### config.mk
export PLATFORM = ihp-sg13g2
export DESIGN_NAME = l2_request_responder_flat
export DESIGN_NICKNAME = d
export VERILOG_FILES = /design/src/rtl/l2_port_pkg.sv /design/src/rtl/l2_request_responder_if.sv /design/src/rtl/l2_port_watchdog.sv /design/src/rtl/l2_request_responder.sv /design/src/flat_wrapper.sv
export SDC_FILE = /design/constraint.sdc
export NUM_CORES = 1
export LEC_CHECK = 0
export BUFFER_PORTS_ARGS = -buffer_cell sg13g2_buf_1
export CAP_MARGIN = 20
export CORE_AREA = 25 25 361 364
export CTS_BUF_LIST = sg13g2_buf_8 sg13g2_buf_16
export CTS_CLUSTER_SIZE = 5
export DETAILED_ROUTE_END_ITERATION = 16
export DIE_AREA = 0 0 386 389
export PLACE_DENSITY = 0.71
export SYNTH_ARGS = -nofsm -noshare
export SYNTH_HDL_FRONTEND = slang
export SYNTH_HIERARCHICAL = 1
export SYNTH_SLANG_ARGS = --single-unit
### constraint.sdc
create_clock -name clk -period 28.1 [get_ports clk]
set_input_delay 1.405 -clock clk [delete_from_list [all_inputs] [get_ports clk]]
set_output_delay 1.405 -clock clk [all_outputs]
set_load 0.1 [all_outputs]
### src/rtl/l2_port_pkg.sv
// Shared definitions for the L2 side of the L1<->L2 arbiter: responder FSM
// encoding and the request-field widths the arbiter also uses.
package l2_port_pkg;

  localparam int NUM_L1S      = 2;
  localparam int NUM_L1S_LOG  = 1;
  localparam int ADDR_WIDTH   = 32;
  localparam int DATA_WIDTH   = 256;
  localparam int CPU_ID_WIDTH = 2;

  typedef enum logic [1:0] {
    IDLE  = 2'd0,
    ISSUE = 2'd1,
    WAIT  = 2'd2,
    RESP  = 2'd3
  } l2_state_e;

endpackage

### src/rtl/l2_request_responder_if.sv
// Request, cache-array and response signals of the L2 responder.
// Handshakes: req_accept pops the arbiter FIFO on the edge where it is high;
// cache_req is held until cache_ready; cache_rdata is valid with cache_done;
// resp_valid is a one-cycle strobe, never raised while the target FIFO is full.
interface l2_request_responder_if #(
  parameter int num_L1s      = 2,
  parameter int num_L1s_log  = 1,
  parameter int addr_width   = 32,
  parameter int data_width   = 256,
  parameter int cpu_id_width = 2
);
  logic                    req_valid;
  logic                    req_rw;
  logic [addr_width-1:0]   req_addr;
  logic [data_width-1:0]   req_data;
  logic [cpu_id_width-1:0] req_id;
  logic [num_L1s_log-1:0]  req_src;
  logic                    req_accept;

  logic                    cache_req;
  logic                    cache_rw;
  logic [addr_width-1:0]   cache_addr;
  logic [data_width-1:0]   cache_wdata;
  logic                    cache_ready;
  logic                    cache_done;
  logic [data_width-1:0]   cache_rdata;

  logic [num_L1s-1:0]      resp_full;
  logic                    resp_valid;
  logic                    resp_rw;
  logic [addr_width-1:0]   resp_addr;
  logic [data_width-1:0]   resp_data;
  logic [cpu_id_width-1:0] resp_id;
  logic [num_L1s_log-1:0]  resp_dst;
  logic                    timeout_err;

  modport slave (
    input  req_valid, req_rw, req_addr, req_data, req_id, req_src,
    output req_accept,
    output cache_req, cache_rw, cache_addr, cache_wdata,
    input  cache_ready, cache_done, cache_rdata,
    input  resp_full,
    output resp_valid, resp_rw, resp_addr, resp_data, resp_id, resp_dst,
    output timeout_err
  );

  modport master (
    output req_valid, req_rw, req_addr, req_data, req_id, req_src,
    input  req_accept,
    input  cache_req, cache_rw, cache_addr, cache_wdata,
    output cache_ready, cache_done, cache_rdata,
    output resp_full,
    input  resp_valid, resp_rw, resp_addr, resp_data, resp_id, resp_dst,
    input  timeout_err
  );
endinterface

### src/rtl/l2_port_watchdog.sv
// Wait-cycle counter for the responder; expired is high once the count has
// reached its all-ones limit, where it then holds.
module l2_port_watchdog #(
  parameter int width = 8
) (
  input  logic clk,
  input  logic reset,
  input  logic clear,
  input  logic inc,
  output logic expired
);
  logic [width-1:0] count;

  always_ff @(posedge clk or posedge reset) begin
    if (reset) begin
      count <= '0;
    end else if (clear) begin
      count <= '0;
    end else if (inc && !expired) begin
      count <= count + 1'b1;
    end
  end

  assign expired = &count;

endmodule

### src/rtl/l2_request_responder.sv
// L2-side endpoint: pops one arbiter request, runs it through the L2 array
// and returns the tagged completion to the originating L1.
module l2_request_responder
  import l2_port_pkg::*;
#(
  parameter int num_L1s      = NUM_L1S,
  parameter int num_L1s_log  = NUM_L1S_LOG,
  parameter int addr_width   = ADDR_WIDTH,
  parameter int data_width   = DATA_WIDTH,
  parameter int cpu_id_width = CPU_ID_WIDTH,
  parameter int timeout_log  = 8
) (
  input  logic                  clk,
  input  logic                  reset,
  input  logic                  enable,
  l2_request_responder_if.slave bus,
  output l2_state_e             dbg_state
);
  l2_state_e               state;
  logic                    rw_q;
  logic [addr_width-1:0]   addr_q;
  logic [data_width-1:0]   wdata_q;
  logic [cpu_id_width-1:0] id_q;
  logic [num_L1s_log-1:0]  src_q;
  logic [data_width-1:0]   data_q;
  logic                    timeout_q;

  logic                    dst_full;
  logic                    wd_clear;
  logic                    wd_inc;
  logic                    wd_expired;
  logic [data_width-1:0]   done_data;

  // Indices past num_L1s have no FIFO behind them, so they never block.
  always_comb begin
    dst_full = 1'b0;
    for (int i = 0; i < num_L1s; i++) begin
      if (int'(src_q) == i) dst_full = bus.resp_full[i];
    end
  end

  assign done_data = rw_q ? wdata_q : bus.cache_rdata;
  assign wd_clear  = enable && (state == ISSUE) && bus.cache_ready;
  assign wd_inc    = enable && (state == WAIT) && !bus.cache_done;

  // Timeout fires in the WAIT cycle whose count is already at the limit.
  l2_port_watchdog #(.width(timeout_log)) u_watchdog (
    .clk     (clk),
    .reset   (reset),
    .clear   (wd_clear),
    .inc     (wd_inc),
    .expired (wd_expired)
  );

  always_ff @(posedge clk or posedge reset) begin
    if (reset) begin
      state     <= IDLE;
      rw_q      <= 1'b0;
      addr_q    <= '0;
      wdata_q   <= '0;
      id_q      <= '0;
      src_q     <= '0;
      data_q    <= '0;
      timeout_q <= 1'b0;
    end else if (enable) begin
      case (state)
        IDLE: begin
          if (bus.req_valid) begin
            rw_q    <= bus.req_rw;
            addr_q  <= bus.req_addr;
            wdata_q <= bus.req_data;
            id_q    <= bus.req_id;
            src_q   <= bus.req_src;
            state   <= ISSUE;
          end
        end
        ISSUE: begin
          if (bus.cache_ready) begin
            if (bus.cache_done) begin
              data_q <= done_data;
              state  <= RESP;
            end else begin
              state  <= WAIT;
            end
          end
        end
        WAIT: begin
          if (bus.cache_done) begin
            data_q <= done_data;
            state  <= RESP;
          end else if (wd_expired) begin
            timeout_q <= 1'b1;
            data_q    <= '0;
            state     <= RESP;
          end
        end
        RESP: begin
          if (!dst_full) state <= IDLE;
        end
        default: state <= IDLE;
      endcase
    end
  end

  // Reset gates the accept so an asserted reset never pops the arbiter.
  assign bus.req_accept  = enable && !reset && bus.req_valid && (state == IDLE);
  assign bus.cache_req   = enable && (state == ISSUE);
  assign bus.cache_rw    = rw_q;
  assign bus.cache_addr  = addr_q;
  assign bus.cache_wdata = wdata_q;

  assign bus.resp_valid  = enable && (state == RESP) && !dst_full;
  assign bus.resp_rw     = rw_q;
  assign bus.resp_addr   = addr_q;
  assign bus.resp_data   = data_q;
  assign bus.resp_id     = id_q;
  assign bus.resp_dst    = src_q;
  assign bus.timeout_err = timeout_q;

  assign dbg_state = state;

endmodule
### src/flat_wrapper.sv
// flat-port wrapper written by rule: the top's interface ports become plain ports
module l2_request_responder_flat import l2_port_pkg::*;
#(
  parameter int num_L1s      = NUM_L1S,
  parameter int num_L1s_log  = NUM_L1S_LOG,
  parameter int addr_width   = ADDR_WIDTH,
  parameter int data_width   = DATA_WIDTH,
  parameter int cpu_id_width = CPU_ID_WIDTH,
  parameter int timeout_log  = 8
)
  (clk, reset, enable, dbg_state, bus_req_valid, bus_req_rw, bus_req_addr, bus_req_data, bus_req_id, bus_req_src, bus_req_accept, bus_cache_req, bus_cache_rw, bus_cache_addr, bus_cache_wdata, bus_cache_ready, bus_cache_done, bus_cache_rdata, bus_resp_full, bus_resp_valid, bus_resp_rw, bus_resp_addr, bus_resp_data, bus_resp_id, bus_resp_dst, bus_timeout_err);
  l2_request_responder_if #(.num_L1s(num_L1s), .num_L1s_log(num_L1s_log), .addr_width(addr_width), .data_width(data_width), .cpu_id_width(cpu_id_width)) bus_i ();
  input  logic clk;
  input  logic reset;
  input  logic enable;
  output l2_state_e dbg_state;
  input wire logic [$bits(bus_i.req_valid)-1:0] bus_req_valid;
  input wire logic [$bits(bus_i.req_rw)-1:0] bus_req_rw;
  input wire logic [$bits(bus_i.req_addr)-1:0] bus_req_addr;
  input wire logic [$bits(bus_i.req_data)-1:0] bus_req_data;
  input wire logic [$bits(bus_i.req_id)-1:0] bus_req_id;
  input wire logic [$bits(bus_i.req_src)-1:0] bus_req_src;
  output wire logic [$bits(bus_i.req_accept)-1:0] bus_req_accept;
  output wire logic [$bits(bus_i.cache_req)-1:0] bus_cache_req;
  output wire logic [$bits(bus_i.cache_rw)-1:0] bus_cache_rw;
  output wire logic [$bits(bus_i.cache_addr)-1:0] bus_cache_addr;
  output wire logic [$bits(bus_i.cache_wdata)-1:0] bus_cache_wdata;
  input wire logic [$bits(bus_i.cache_ready)-1:0] bus_cache_ready;
  input wire logic [$bits(bus_i.cache_done)-1:0] bus_cache_done;
  input wire logic [$bits(bus_i.cache_rdata)-1:0] bus_cache_rdata;
  input wire logic [$bits(bus_i.resp_full)-1:0] bus_resp_full;
  output wire logic [$bits(bus_i.resp_valid)-1:0] bus_resp_valid;
  output wire logic [$bits(bus_i.resp_rw)-1:0] bus_resp_rw;
  output wire logic [$bits(bus_i.resp_addr)-1:0] bus_resp_addr;
  output wire logic [$bits(bus_i.resp_data)-1:0] bus_resp_data;
  output wire logic [$bits(bus_i.resp_id)-1:0] bus_resp_id;
  output wire logic [$bits(bus_i.resp_dst)-1:0] bus_resp_dst;
  output wire logic [$bits(bus_i.timeout_err)-1:0] bus_timeout_err;
  assign bus_i.req_valid = bus_req_valid;
  assign bus_i.req_rw = bus_req_rw;
  assign bus_i.req_addr = bus_req_addr;
  assign bus_i.req_data = bus_req_data;
  assign bus_i.req_id = bus_req_id;
  assign bus_i.req_src = bus_req_src;
  assign bus_req_accept = bus_i.req_accept;
  assign bus_cache_req = bus_i.cache_req;
  assign bus_cache_rw = bus_i.cache_rw;
  assign bus_cache_addr = bus_i.cache_addr;
  assign bus_cache_wdata = bus_i.cache_wdata;
  assign bus_i.cache_ready = bus_cache_ready;
  assign bus_i.cache_done = bus_cache_done;
  assign bus_i.cache_rdata = bus_cache_rdata;
  assign bus_i.resp_full = bus_resp_full;
  assign bus_resp_valid = bus_i.resp_valid;
  assign bus_resp_rw = bus_i.resp_rw;
  assign bus_resp_addr = bus_i.resp_addr;
  assign bus_resp_data = bus_i.resp_data;
  assign bus_resp_id = bus_i.resp_id;
  assign bus_resp_dst = bus_i.resp_dst;
  assign bus_timeout_err = bus_i.timeout_err;
  l2_request_responder #(.num_L1s(num_L1s), .num_L1s_log(num_L1s_log), .addr_width(addr_width), .data_width(data_width), .cpu_id_width(cpu_id_width), .timeout_log(timeout_log)) u_core (.clk(clk), .reset(reset), .enable(enable), .bus(bus_i), .dbg_state(dbg_state));
endmodule
==> results.md, run 1 <==
* Status: complete, but fails checks
* Violated checks: max-fanout violations
* Core Region at ~110,000 um^2
* Metal3 Wirelength at 66,800 um
* Hold Path Cell Cnt at 1
* Tightest Hold Check Type: reg2reg
* Multiplexer share of the synthesized area at 20.9%
* Initial antenna violation count at 0
* Cell Area, Synth at 47,700 um^2
* Most frequent CP cell: buf_1
* Largest net degree at the start of global routing at 17
* DRT antenna net count at 0
* Die area at between 150,000 and 200,000 um^2
* Worst r2r dst: u_core/bus.cache_wdata[227]
* Setup Crit Path Kind: in2out
* Period Utilization, post-route at between 10 and 15%
* Critical-path cell list: buf_1 -> inv_1 -> nor4_2 -> and2_1 -> buf_1
* CTS tree: built
* Post-CTS Setup Inserts at 0
* Max-fanout violation count at 1
* DRT Wirelength at 145,000 um
* Final setup vio count at 0
* CP max stage delay at 0.38 ns
* Vias in the first global route at roughly 22,000
* Max Buffers Root-to-Sink at 3
* Crit-path max FO at 5
* Xor/xnor cell area share of the yosys netlist at 0%
* Max frequency at roughly 260 MHz
* Leading post-synthesis cells by cell area: dfrbpq_1, mux2_1, a21oi_1
* Rel. slew slack at around 79%
* Row Count at 89
* Critical Path RT at 26.69 ns
* Slew Viols, Final at 0
* Hold Crit Endpoint: u_core/bus.timeout_err
* Synth unique cells at 31
* Synth Flop Type: dfrbpq_1
* Top Ports at 1,143
* Area Overhead vs Synth at 27.4%
* Worst reg2reg path depth at 10
* Power Density at between 80 and 90 nW/um^2
* Drt via density at 6.04
* DRT Metal2 WL at between 70,000 and 80,000 um
* # nets final at 4,074
* Setup Skew at 0.0662 ns
* First-pass GRT wire length at between 150,000 and 200,000 um
* Setup ws final at around 24 ns
* VDD IR-drop max at 1350 uV
* Well Taps at 0
* Post_cts resized at 0
* Hold_sp: u_core/bus.timeout_err
* Mapped Cells at between 2,000 and 2,500
* Worst slack at placement at 24.05 ns
* CTS Buf Count at approximately 130
* Share of the synthesized area in the top cell type at 57.4%
* CP Capture Type: primary output
* Clk slew on worst S/H paths at around 0.020 ns
* FF-to-FF Start: u_core/dbg_state[1]
* Crit path launch type: primary input
* Overflow after GRT at 0
* Total global-route track usage at roughly 12%
* Chip Height at around 390 um
* Leak pwr at around 3700 nW
* Final hold viol count at 0
* Syn Area/Cell at 22.5 um^2
* Initial DRC count at 1,207
* Simple-gate area share of the yosys netlist at under 10%
* Tmin final at about 4 ns
* Detailed Place HPWL at 124,000 um
* Die X at 386 um
* Metal4 Wirelength at roughly 3800 um
* Starting Density at about 42%
* Clock latency at the later pin of the worst-skew pair at 0.38 ns
* Ys Warns at 5
* Sequential share of the synthesized area at roughly 57%
* Synthesis-stage register bit count at 559
* DRC violations left at 0
* Largest area contributor in the netlist: dfrbpq_1
* Max-cap violations at 0
* DRT Pass-1 Iters at 5
* Routed vias at around 21,000
* Layout cell share with drive strength beyond 1 at 3.90%
* Ant. Diodes at 0
* Crit path DAT at approximately 2.5 ns
* CP max stage cell: buf_1
* Flop2flop setup slack at around 25 ns
* WL per Instance at a little over 40 um
* Total negative slack at 0 ns
* Complex-gate fraction of the synthesized area at 5.23%
* Post-Syn Nets at roughly 2,700
* Hold-fix buffers, CTS at 0
* Port Buffers at 1,142
* RSZ-0062 raised after global routing: false
* Root Driver: buf_16
* GPL Wtd Cong at roughly 0.67
* Sink Count at 559
* Largest family of logic cells by synthesized area: multiplexers
* H-tree depth at 4
* Worst Tran Pin Value at 0.536 ns
[cell usage after synthesis, types with 2 or more instances]
library cell,n
dfrbpq_1,559
mux2_1,550
a21oi_1,265
nor2_1,259
nor2b_1,257
buf_2,75
buf_1,37
buf_8,34
buf_16,31
inv_1,10
buf_4,8
and2_1,4
nor3_1,4
o21ai_1,4
and4_1,3
nand3_1,3
nand4_1,3
a221oi_1,2
and3_1,2
nand2_2,2
[sequential cells by signal (all words and copies together), names as in the netlist]
register,flops
u_core/bus.resp_id,2
u_core/bus.cache_wdata,256
u_core/dbg_state,2
u_core/u_watchdog/count,8
u_core/bus.timeout_err,1
u_core/bus.cache_addr,32
u_core/bus.resp_dst,1
u_core/bus.cache_rw,1
u_core/bus.resp_data,256
[layout make-up]
class / instances / area (um^2)
fill: 5904 / 52000
sequential: 559 / 27400
multi-input combinational: 1368 / 17000
timing repair buffer: 1449 / 10500
clock buffer: 129 / 5850
inverter: 11 / 72.6
clock inverter: 1 / 5.44
[cell families (layout without fill, tap and decap cells)]
kind of cell / Yosys count / in the layout
buf+inv: 196 / 1590
mux: 550 / 550
compound gates: 273 / 273
simple gates: 545 / 545
flops: 559 / 559
[layer usage]
layer,up-vias,part of all wire (%),global-route usage (%)
Metal1,10471,-,-
Metal2,10332,51,28.9
Metal3,418,46,20.0
Metal4,8,2.6,0.172
Metal5,-,0.032,0
[how the worst max path moves through the flow]
stage                     startpoint                     endpoint  slack (ns)  cells after the start
after floorplan                reset               bus_req_accept       16.16                      2
after global placement        enable  u_core/bus.cache_wdata[226]       24.13                     12
after detailed placement      enable  u_core/bus.cache_wdata[229]       24.05                     12
after CTS                     enable               bus_req_accept       24.22                      5
after global routing          enable               bus_req_accept       24.15                      5
final                         enable               bus_req_accept       24.22                      5
[layout by cell type, fill, tap and decap left out, types with 2 or more instances in the layout]
cell type	count
buf_1	1449
buf_16	129
a221oi_1	2
and2_1	4
nand2_2	2
and3_1	2
dfrbpq_1	559
nor2b_1	257
nand3_1	3
o21ai_1	4
mux2_1	550
nand4_1	3
nor2_1	259
a21oi_1	265
and4_1	3
inv_1	11
nor3_1	4
[critical path, delay by kind of cell]
kind / cells / cell delay (ns)
buffers and inverters: 3 / 0.61
and+or+nand+nor: 2 / 0.46
[stage by stage]
step / cell area [um^2] / hold WS, ns / power [W] / utilization (%) / std cells
after global placement: 55000 / 0.275 / 0.00402 / 48.7 / 3387
final: 60800 / 0.288 / 0.00497 / 53.9 / 3517
after global routing: 60800 / 0.221 / 0.00512 / 53.9 / 3517
after CTS: 60800 / 0.282 / 0.00498 / 53.9 / 3517
after detailed placement: 55000 / 0.277 / 0.00403 / 48.7 / 3387
after floorplan: 47700 / 0.279 / 0.00363 / - / 2123
[report_power, final]
group	internal, W	switching, W
logic	0.000427	0.00182
clock network	0.000664	0.000278
registers	0.00160	0.000183
total	0.00269	0.00228
No activity file was read; power rests on OpenSTA's default activity.
==> inputs of run 2 (changes only) <==
- CORE_AREA: 25 25 361 364 -> 25 25 362 365
- DIE_AREA: 0 0 386 389 -> 0 0 387 390
- PLACE_DENSITY: 0.71 -> 0.74
- clock period: 28.1 -> 3.4 ns (I/O delays scaled with it)
==> run 2 against run 1 <==
Compared with the run above: the flow still finishes with violations (max-fanout violations); wire length up 22%; clock skew up 0.018 ns; combinational power rose to 8.6 times the previous value; worst setup slack worse by 23 ns; critical path depth up 5; die area up 0.52%; critical endpoint is now u_core/bus.resp_data[167].
==> results.md, run 2 (synthesis gave the netlist of run 1 again) <==
* Status: complete, but fails checks
* Violated checks: max-fanout violations
* Final hold viol count at 0 (unchanged)
* Chip Height at 390 um (+0.26%)
* Well Taps at 0 (unchanged)
* Clk slew on worst S/H paths at 0.02 ns (about the same)
* First-pass GRT wire length at 222,000 um (+12%)
* CP Capture Type: flop
* Tmin final at around 2.0 ns
* Setup crit start: u_core/u_watchdog/count[6]
* Worst Tran Pin Value at 0.560 ns (+0.0237 ns)
* Hold-fix buffers, CTS at 285 (+285)
* Setup Skew at 0.0840 ns (+0.0178 ns)
* Commonest non-fill, non-tap cell in the layout: buf_1
* Die X at 387 um (+0.26%)
* Power Density at 615 nW/um^2 (+650%)
* Final core utilization at 60.5% (+6.6 points)
* Max-fanout violation count at 1 (unchanged)
* Worst r2r dst: u_core/bus.resp_data[167]
* Slew Viols, Final at 0 (unchanged)
* FF-to-FF Start: u_core/u_watchdog/count[6]
* Period Utilization, post-route at between 50% and 60%
* Area Overhead vs Synth at 43.5%
* CP endpoint: u_core/bus.resp_data[167]
* Fin area at 68,500 um^2 (+13%)
* Max Buffers Root-to-Sink at 3 (unchanged)
* RSZ-0062 raised after global routing: false
* Drt via density at 6.42 (+6.4%)
* DRT Pass-1 Iters at 5 (unchanged)
* Setup Crit Path Kind: reg2reg
* Placed cell count at 3,405 (+0.53%)
* Initial antenna violation count at 1 (+1)
* Overflow after GRT at 0 (unchanged)
* DRC violations left at 0 (unchanged)
* Total global-route track usage at 13.5% (+1.4 points)
* Cell Area, Placed at 55,200 um^2 (+0.41%)
* Post-Layout Cell Count at 3,991 (+13%)
* CTS tree: built
* Sink Count at 559 (unchanged)
* Crit path DAT at 2.26 ns (-0.22 ns)
* Routed vias at 25,620 (+21%)
* Final hold slack at 0.0787 ns (-0.209 ns)
* Post-CTS Setup Inserts at 0 (unchanged)
* WL per Instance at 44.2 um (+7.2%)
* Root Driver: buf_16
* Worst reg2reg path depth at 10 (unchanged)
* Final setup vio count at 0 (unchanged)
* Tightest Hold Check Type: in2reg
* Flop2flop setup slack at 1.39 ns (-24.04 ns)
* Post_cts resized at 0 (unchanged)
* DRT antenna net count at 0 (unchanged)
* Detailed Place HPWL at 126,000 um (+1.5%)
* Max-cap violations at 0 (unchanged)
* Vias in the first global route at 23,844 (+8.2%)
* Leak pwr at 3500 nW (-6.0%)
* Core Region at 113,000 um^2 (+0.29%)
* Top Ports at 1,143 (unchanged)
* Layout cell share with drive strength beyond 1 at 3.98% (+0.089 points)
* Ant. Diodes at 0 (unchanged)
* Max frequency at 498 MHz
* H-tree depth at 4 (unchanged)
* Crit path launch type: flop
* Most frequent cells in the layout: buf_1, dfrbpq_1, mux2_1
* Crit-path max FO at 8 (+3)
* Starting Density at 42.2% (-0.12 points)
* Die area at 151,000 um^2 (+0.52%)
* # nets final at 4,548 (+12%)
* Critical Path RT at 3.65 ns (-23.04 ns)
* Total negative slack at 0 ns (unchanged)
* GPL Wtd Cong at 0.666 (-0.79%)
* Clock latency at the later pin of the worst-skew pair at 0.40 ns (+0.02 ns)
* DRT Wirelength at 176,000 um (+22%)
* Port Buffers at 1,142 (unchanged)
* CTS Buf Count at 129 (unchanged)
* VDD IR-drop max at 10,200 uV (+650%)
* Row Count at 89 (unchanged)
* Largest net degree at the start of global routing at 17 (unchanged)
* Rel. slew slack at 77.7% (-0.94 points)
* Initial DRC count at 2,884 (+140%)
## run 2: changes by cell type in the layout (fill, tap and decap cells not counted)
cell	before	now
buf_1	1449	1446
buf_4	0	4
inv_1	11	10
dlygate4sd3_1	0	456
inv_4	0	1
buf_2	0	15
buf_8	0	2
## run 2: worst min path at each step
| stage | from | end | slack (ns) | cells past startpoint |
|---|---|---|---|---|
| after global routing | bus_cache_rdata[137] | u_core/bus.resp_data[137] | -0.008 | 5 |
| after CTS | bus_req_addr[7] | u_core/bus.cache_addr[7] | 0.002 | 2 |
| after global placement | u_core/bus.timeout_err | u_core/bus.timeout_err | 0.29 | 1 |
| final | enable | u_core/dbg_state[0] | 0.08 | 3 |
| after floorplan | u_core/u_watchdog/count[7] | u_core/u_watchdog/count[7] | 0.28 | 2 |
| after detailed placement | u_core/bus.timeout_err | u_core/bus.timeout_err | 0.29 | 1 |
## run 2: area by class of cell
cell class / count / area (um^2)
clock buffer: 129 / 5850
clock inverter: 1 / 5.44
fill: 5085 / 44700
inverter: 11 / 78.0
multi-input combinational: 1368 / 17000
sequential: 559 / 27400
timing repair buffer: 1923 / 18200
## run 2: metrics by stage
step                setup slack (ns)  total power [W]
floorplan                      0.427           0.0297
global placement                1.43           0.0332
detailed placement              1.37           0.0334
CTS                             1.30           0.0414
global route                    1.29           0.0433
finish                          1.39           0.0421
## run 2: report_power, final
| part | internal, W | switching, W | total [W] |
|---|---|---|---|
| logic | 0.00384 | 0.0155 | 0.0193 |
| clock network | 0.00549 | 0.00242 | 0.00791 |
| registers | 0.0132 | 0.00168 | 0.0149 |
## run 2: critical path: stages, from the launching register on
cell	delay, ns
dfrbpq_1	0.20
and3_2	0.20
and4_1	0.18
or2_1	0.09
nand3b_1	0.09
a21o_2	0.20
buf_2	0.17
buf_1	0.20
buf_1	0.18
buf_1	0.21
mux2_1	0.19
## run 2: layer usage
metal / part of all wire, % / wire (um) / GRT usage [%]
Metal2: 50 / 87500 / 33.0
Metal3: 42 / 74400 / 20.9
Metal4: 8.1 / 14300 / 1.04
Metal5: 0.15 / 268 / 0.0587
==> inputs of run 3 (changes only) <==
- ABC_AREA: default -> 1
- CORE_AREA: 25 25 362 365 -> default
- CORE_MARGIN: default -> 25
- CORE_UTILIZATION: default -> 46
- DIE_AREA: 0 0 387 390 -> default
- PLACE_DENSITY: 0.74 -> 0.78
- clock period: 3.4 -> 1.8 ns (I/O delays scaled with it)
==> run 3 against run 2 <==
Compared with the run above: worst hold slack got worse by 0.011 ns; flip-flop and latch count unchanged; the run still ends with max-fanout violations unresolved; largest power group unchanged; design area increased by 6.7%; largest cell class unchanged; clock power increased by 91%; worst setup slack got worse by 1.2 ns; combinational power increased by 110%; critical path depth decreased by 3.
==> results.md, run 3 <==
* Status: complete, but fails checks
* Violated checks: max-fanout violations
* Vias in the first global route at 31,346 (+31%)
* Max-fanout violation count at 1 (unchanged)
* DRC violations left at 0 (unchanged)
* Max Buffers Root-to-Sink at 3 (unchanged)
* Post-Syn Nets at 3,745 (+40%)
* Most frequent cells after synthesis: dfrbpq_1, nor2_1, nand2_2
* Leading post-synthesis cells by cell area: dfrbpq_1, nand2_2, nor2_1
* Initial DRC count at 4,211 (+46%)
* Multiplexer share of the synthesized area at 2.42% (-18 points)
* Die area at 149,000 um^2 (-1.6%)
* VDD IR-drop max at 24,100 uV (+140%)
* Starting Density at 46.5% (+4.3 points)
* CP delay by family, top: buffers and inverters
* Most frequent cells in the layout: buf_1, dfrbpq_1, nor2_1
* Root Driver: buf_16
* Critical-path cell list: nand3_1 -> a21oi_2 -> buf_4 -> buf_1 -> buf_1 -> nand3_1 -> nand2_2
* Critical Path RT at 2.03 ns (-1.62 ns)
* Largest area contributor in the netlist: dfrbpq_1
* Largest family of logic cells by synthesized area: simple AND/OR/NAND/NOR gates
* Count leader, synth: dfrbpq_1
* CTS tree: built
* CP Capture Type: flop
* Xor/xnor cell area share of the yosys netlist at 0% (unchanged)
* Buf/Inv on CP at 3 (-1)
* Cell Area, Synth at 51,800 um^2 (+8.4%)
* RSZ-0062 raised after global routing: false
* Leak pwr at 3130 nW (-11%)
* Initial antenna violation count at 0 (-1)
* Core Region at 111,000 um^2 (-1.7%)
* First-pass GRT wire length at 279,000 um (+26%)
* Area Overhead vs Synth at 41.2%
* Share of the synthesized area in the top cell type at 52.9% (-4.5 points)
* Final setup vio count at 0 (unchanged)
* Crit path DAT at 1.86 ns (-0.40 ns)
* Total negative slack at 0 ns (unchanged)
* DRT Wirelength at 203,000 um (+15%)
* GPL Wtd Cong at 0.656 (-1.5%)
* Overflow after GRT at 0 (unchanged)
* Number of fill cells at 4,784 (-5.9%)
* Largest net degree at the start of global routing at 17 (unchanged)
* Final hold viol count at 0 (unchanged)
* Well Taps at 0 (unchanged)
* H-tree depth at 4 (unchanged)
* Crit-path max FO at 8 (unchanged)
* Setup Crit Path Kind: reg2reg
* Syn Area/Cell at 16.2 um^2 (-28%)
* Crit path launch type: flop
* Ant. Diodes at 0 (unchanged)
* Max-cap violations at 0 (unchanged)
* Slew Viols, Final at 0 (unchanged)
* Worst Tran Pin Value at 0.510 ns (-0.0497 ns)
* Commonest non-fill, non-tap cell in the layout: buf_1
* Max frequency at 610 MHz (+23%)
* Total global-route track usage at 17.0% (+3.6 points)
* Tmin final at 1.64 ns (-0.370 ns)
* Period Utilization, post-route at 91.0% (+32 points)
* Setup Skew at 0.0117 ns (-0.0723 ns)
* Drt via density at 6.51 (+1.4%)
* Tightest Hold Check Type: in2reg
* Clk slew on worst S/H paths at 0.02 ns (about the same)
* Final core utilization at 65.7% (+5.1 points)
* Worst slack at placement at 0.0907 ns (-1.28 ns)
* Ys Warns at 5 (unchanged)
* Complex-gate fraction of the synthesized area at 8.51% (+3.3 points)
* Simple-gate area share of the yosys netlist at 26.3% (+17 points)
* Synthesis-stage register bit count at 559 (unchanged)
* Mapped Cells at 3,189 (+50%)
* # nets final at 5,670 (+25%)
* Row Count at 88 (-1.1%)
* Final hold slack at 0.0682 ns (-0.0106 ns)
* Routed vias at 33,285 (+30%)
* DRT Pass-1 Iters at 5 (unchanged)
* Chip Height at 385 um (-1.2%)
* Rel. slew slack at 79.6% (+2.0 points)
* CP max stage cell: dfrbpq_1
* Synth Flop Type: dfrbpq_1
* Power Density at 1140 nW/um^2 (+85%)
* Sink Count at 559 (unchanged)
* Layout cell share with drive strength beyond 1 at 13.4% (+9.4 points)
* Die X at 385 um (-0.40%)
* WL per Instance at 39.7 um (-10%)
* Port Buffers at 1,142 (unchanged)
* Synth unique cells at 25 (-19%)
* Setup ws final at 0.162 ns (-1.23 ns)
* FF+latch area at 27,400 um^2 (unchanged)
* CTS Buf Count at 129 (unchanged)
* Multi-input logic area at 19,300 um^2 (+13%)
* DRT antenna net count at 0 (unchanged)
* Top Ports at 1,143 (unchanged)
* Clock latency at the later pin of the worst-skew pair at 0.35 ns (-0.05 ns)
* CP max stage delay at 0.33 ns (+0.12 ns)
* Sequential share of the synthesized area at 52.9% (-4.5 points)
* Detailed Place HPWL at 141,000 um (+12%)
==> run 3: changes by cell type after synthesis, sizes merged, moves of 35 or more <==
cell	previous run	this run
nand2	3	797
mux2	550	69
nand3	3	269
nor2b	257	3
inv	11	237
o21ai	4	222
nor2	259	456
buf	185	267
nand2b	1	36
==> run 3: what timing repair did <==
action	CTS	global route
setup endpoints to repair	0	145
setup buffers	0	1
endpoints found under the hold margin	408	2
resized for setup	0	27
hold buffers	408	2
==> run 3: final cells by class <==
cell class | count | area share (%)
Inverter | 237 | 1.82
Multi-Input combinational cell | 2126 | 26.4
Sequential cell | 559 | 37.5
Timing Repair Buffer | 2061 | 26.3
Clock buffer | 129 | 8.01
Clock inverter | 1 | 0.00745
==> run 3: tightest hold or removal path: stages <==
cell     delay (ns)
buf_1          0.05
o21ai_1        0.09
nor2_1         0.04
nand3_1        0.05
nand2_2        0.05
==> run 3: path summary, 6_finish.rpt <==
kind                                     startpoint                         to  slack [ns]  cells after the start
setup / recovery                u_core/dbg_state[0]  u_core/bus.resp_data[155]        0.16                      7
hold / removal                 bus_cache_rdata[122]  u_core/bus.resp_data[122]        0.07                      5
setup reg to reg                u_core/dbg_state[0]  u_core/bus.resp_data[155]        0.16                      7
hold reg to reg            u_core/bus.resp_data[77]   u_core/bus.resp_data[77]        0.28                      2
max in group asynchronous                     reset  u_core/bus.cache_wdata[5]        0.82                      6
min in group asynchronous                     reset        u_core/dbg_state[0]        0.08                      2
==> run 3: power by group <==
group	internal [W]	switching [W]	total, W
Sequential	0.0246	0.00308	0.0277
Clock	0.0104	0.00472	0.0151
Combinational	0.00759	0.0326	0.0402
Total	0.0426	0.0404	0.0830
==> run 3: per-layer routing <==
metal	routed length, um	GRT usage, %
Metal2	94300	41.7
Metal3	82000	24.4
Metal4	25100	3.65
Metal5	1750	0.375
==> run 3: stage by stage <==
| step | cell area, um^2 | cells | power, W |
|---|---|---|---|
| floorplan | 51800 | 3189 | 0.0579 |
| global placement | 60400 | 4571 | 0.0649 |
| detailed placement | 60500 | 4572 | 0.0654 |
| CTS | 73000 | 5110 | 0.0810 |
| global route | 73100 | 5113 | 0.0852 |
| finish | 73100 | 5113 | 0.0830 |
==> run 3: logic make-up (layout without fill, tap and decap cells) <==
logic type | count (synthesis) | after routing
simple gates | 1573 | 1573
flops | 559 | 559
buf+inv | 504 | 2428
compound gates | 484 | 484
mux | 69 | 69
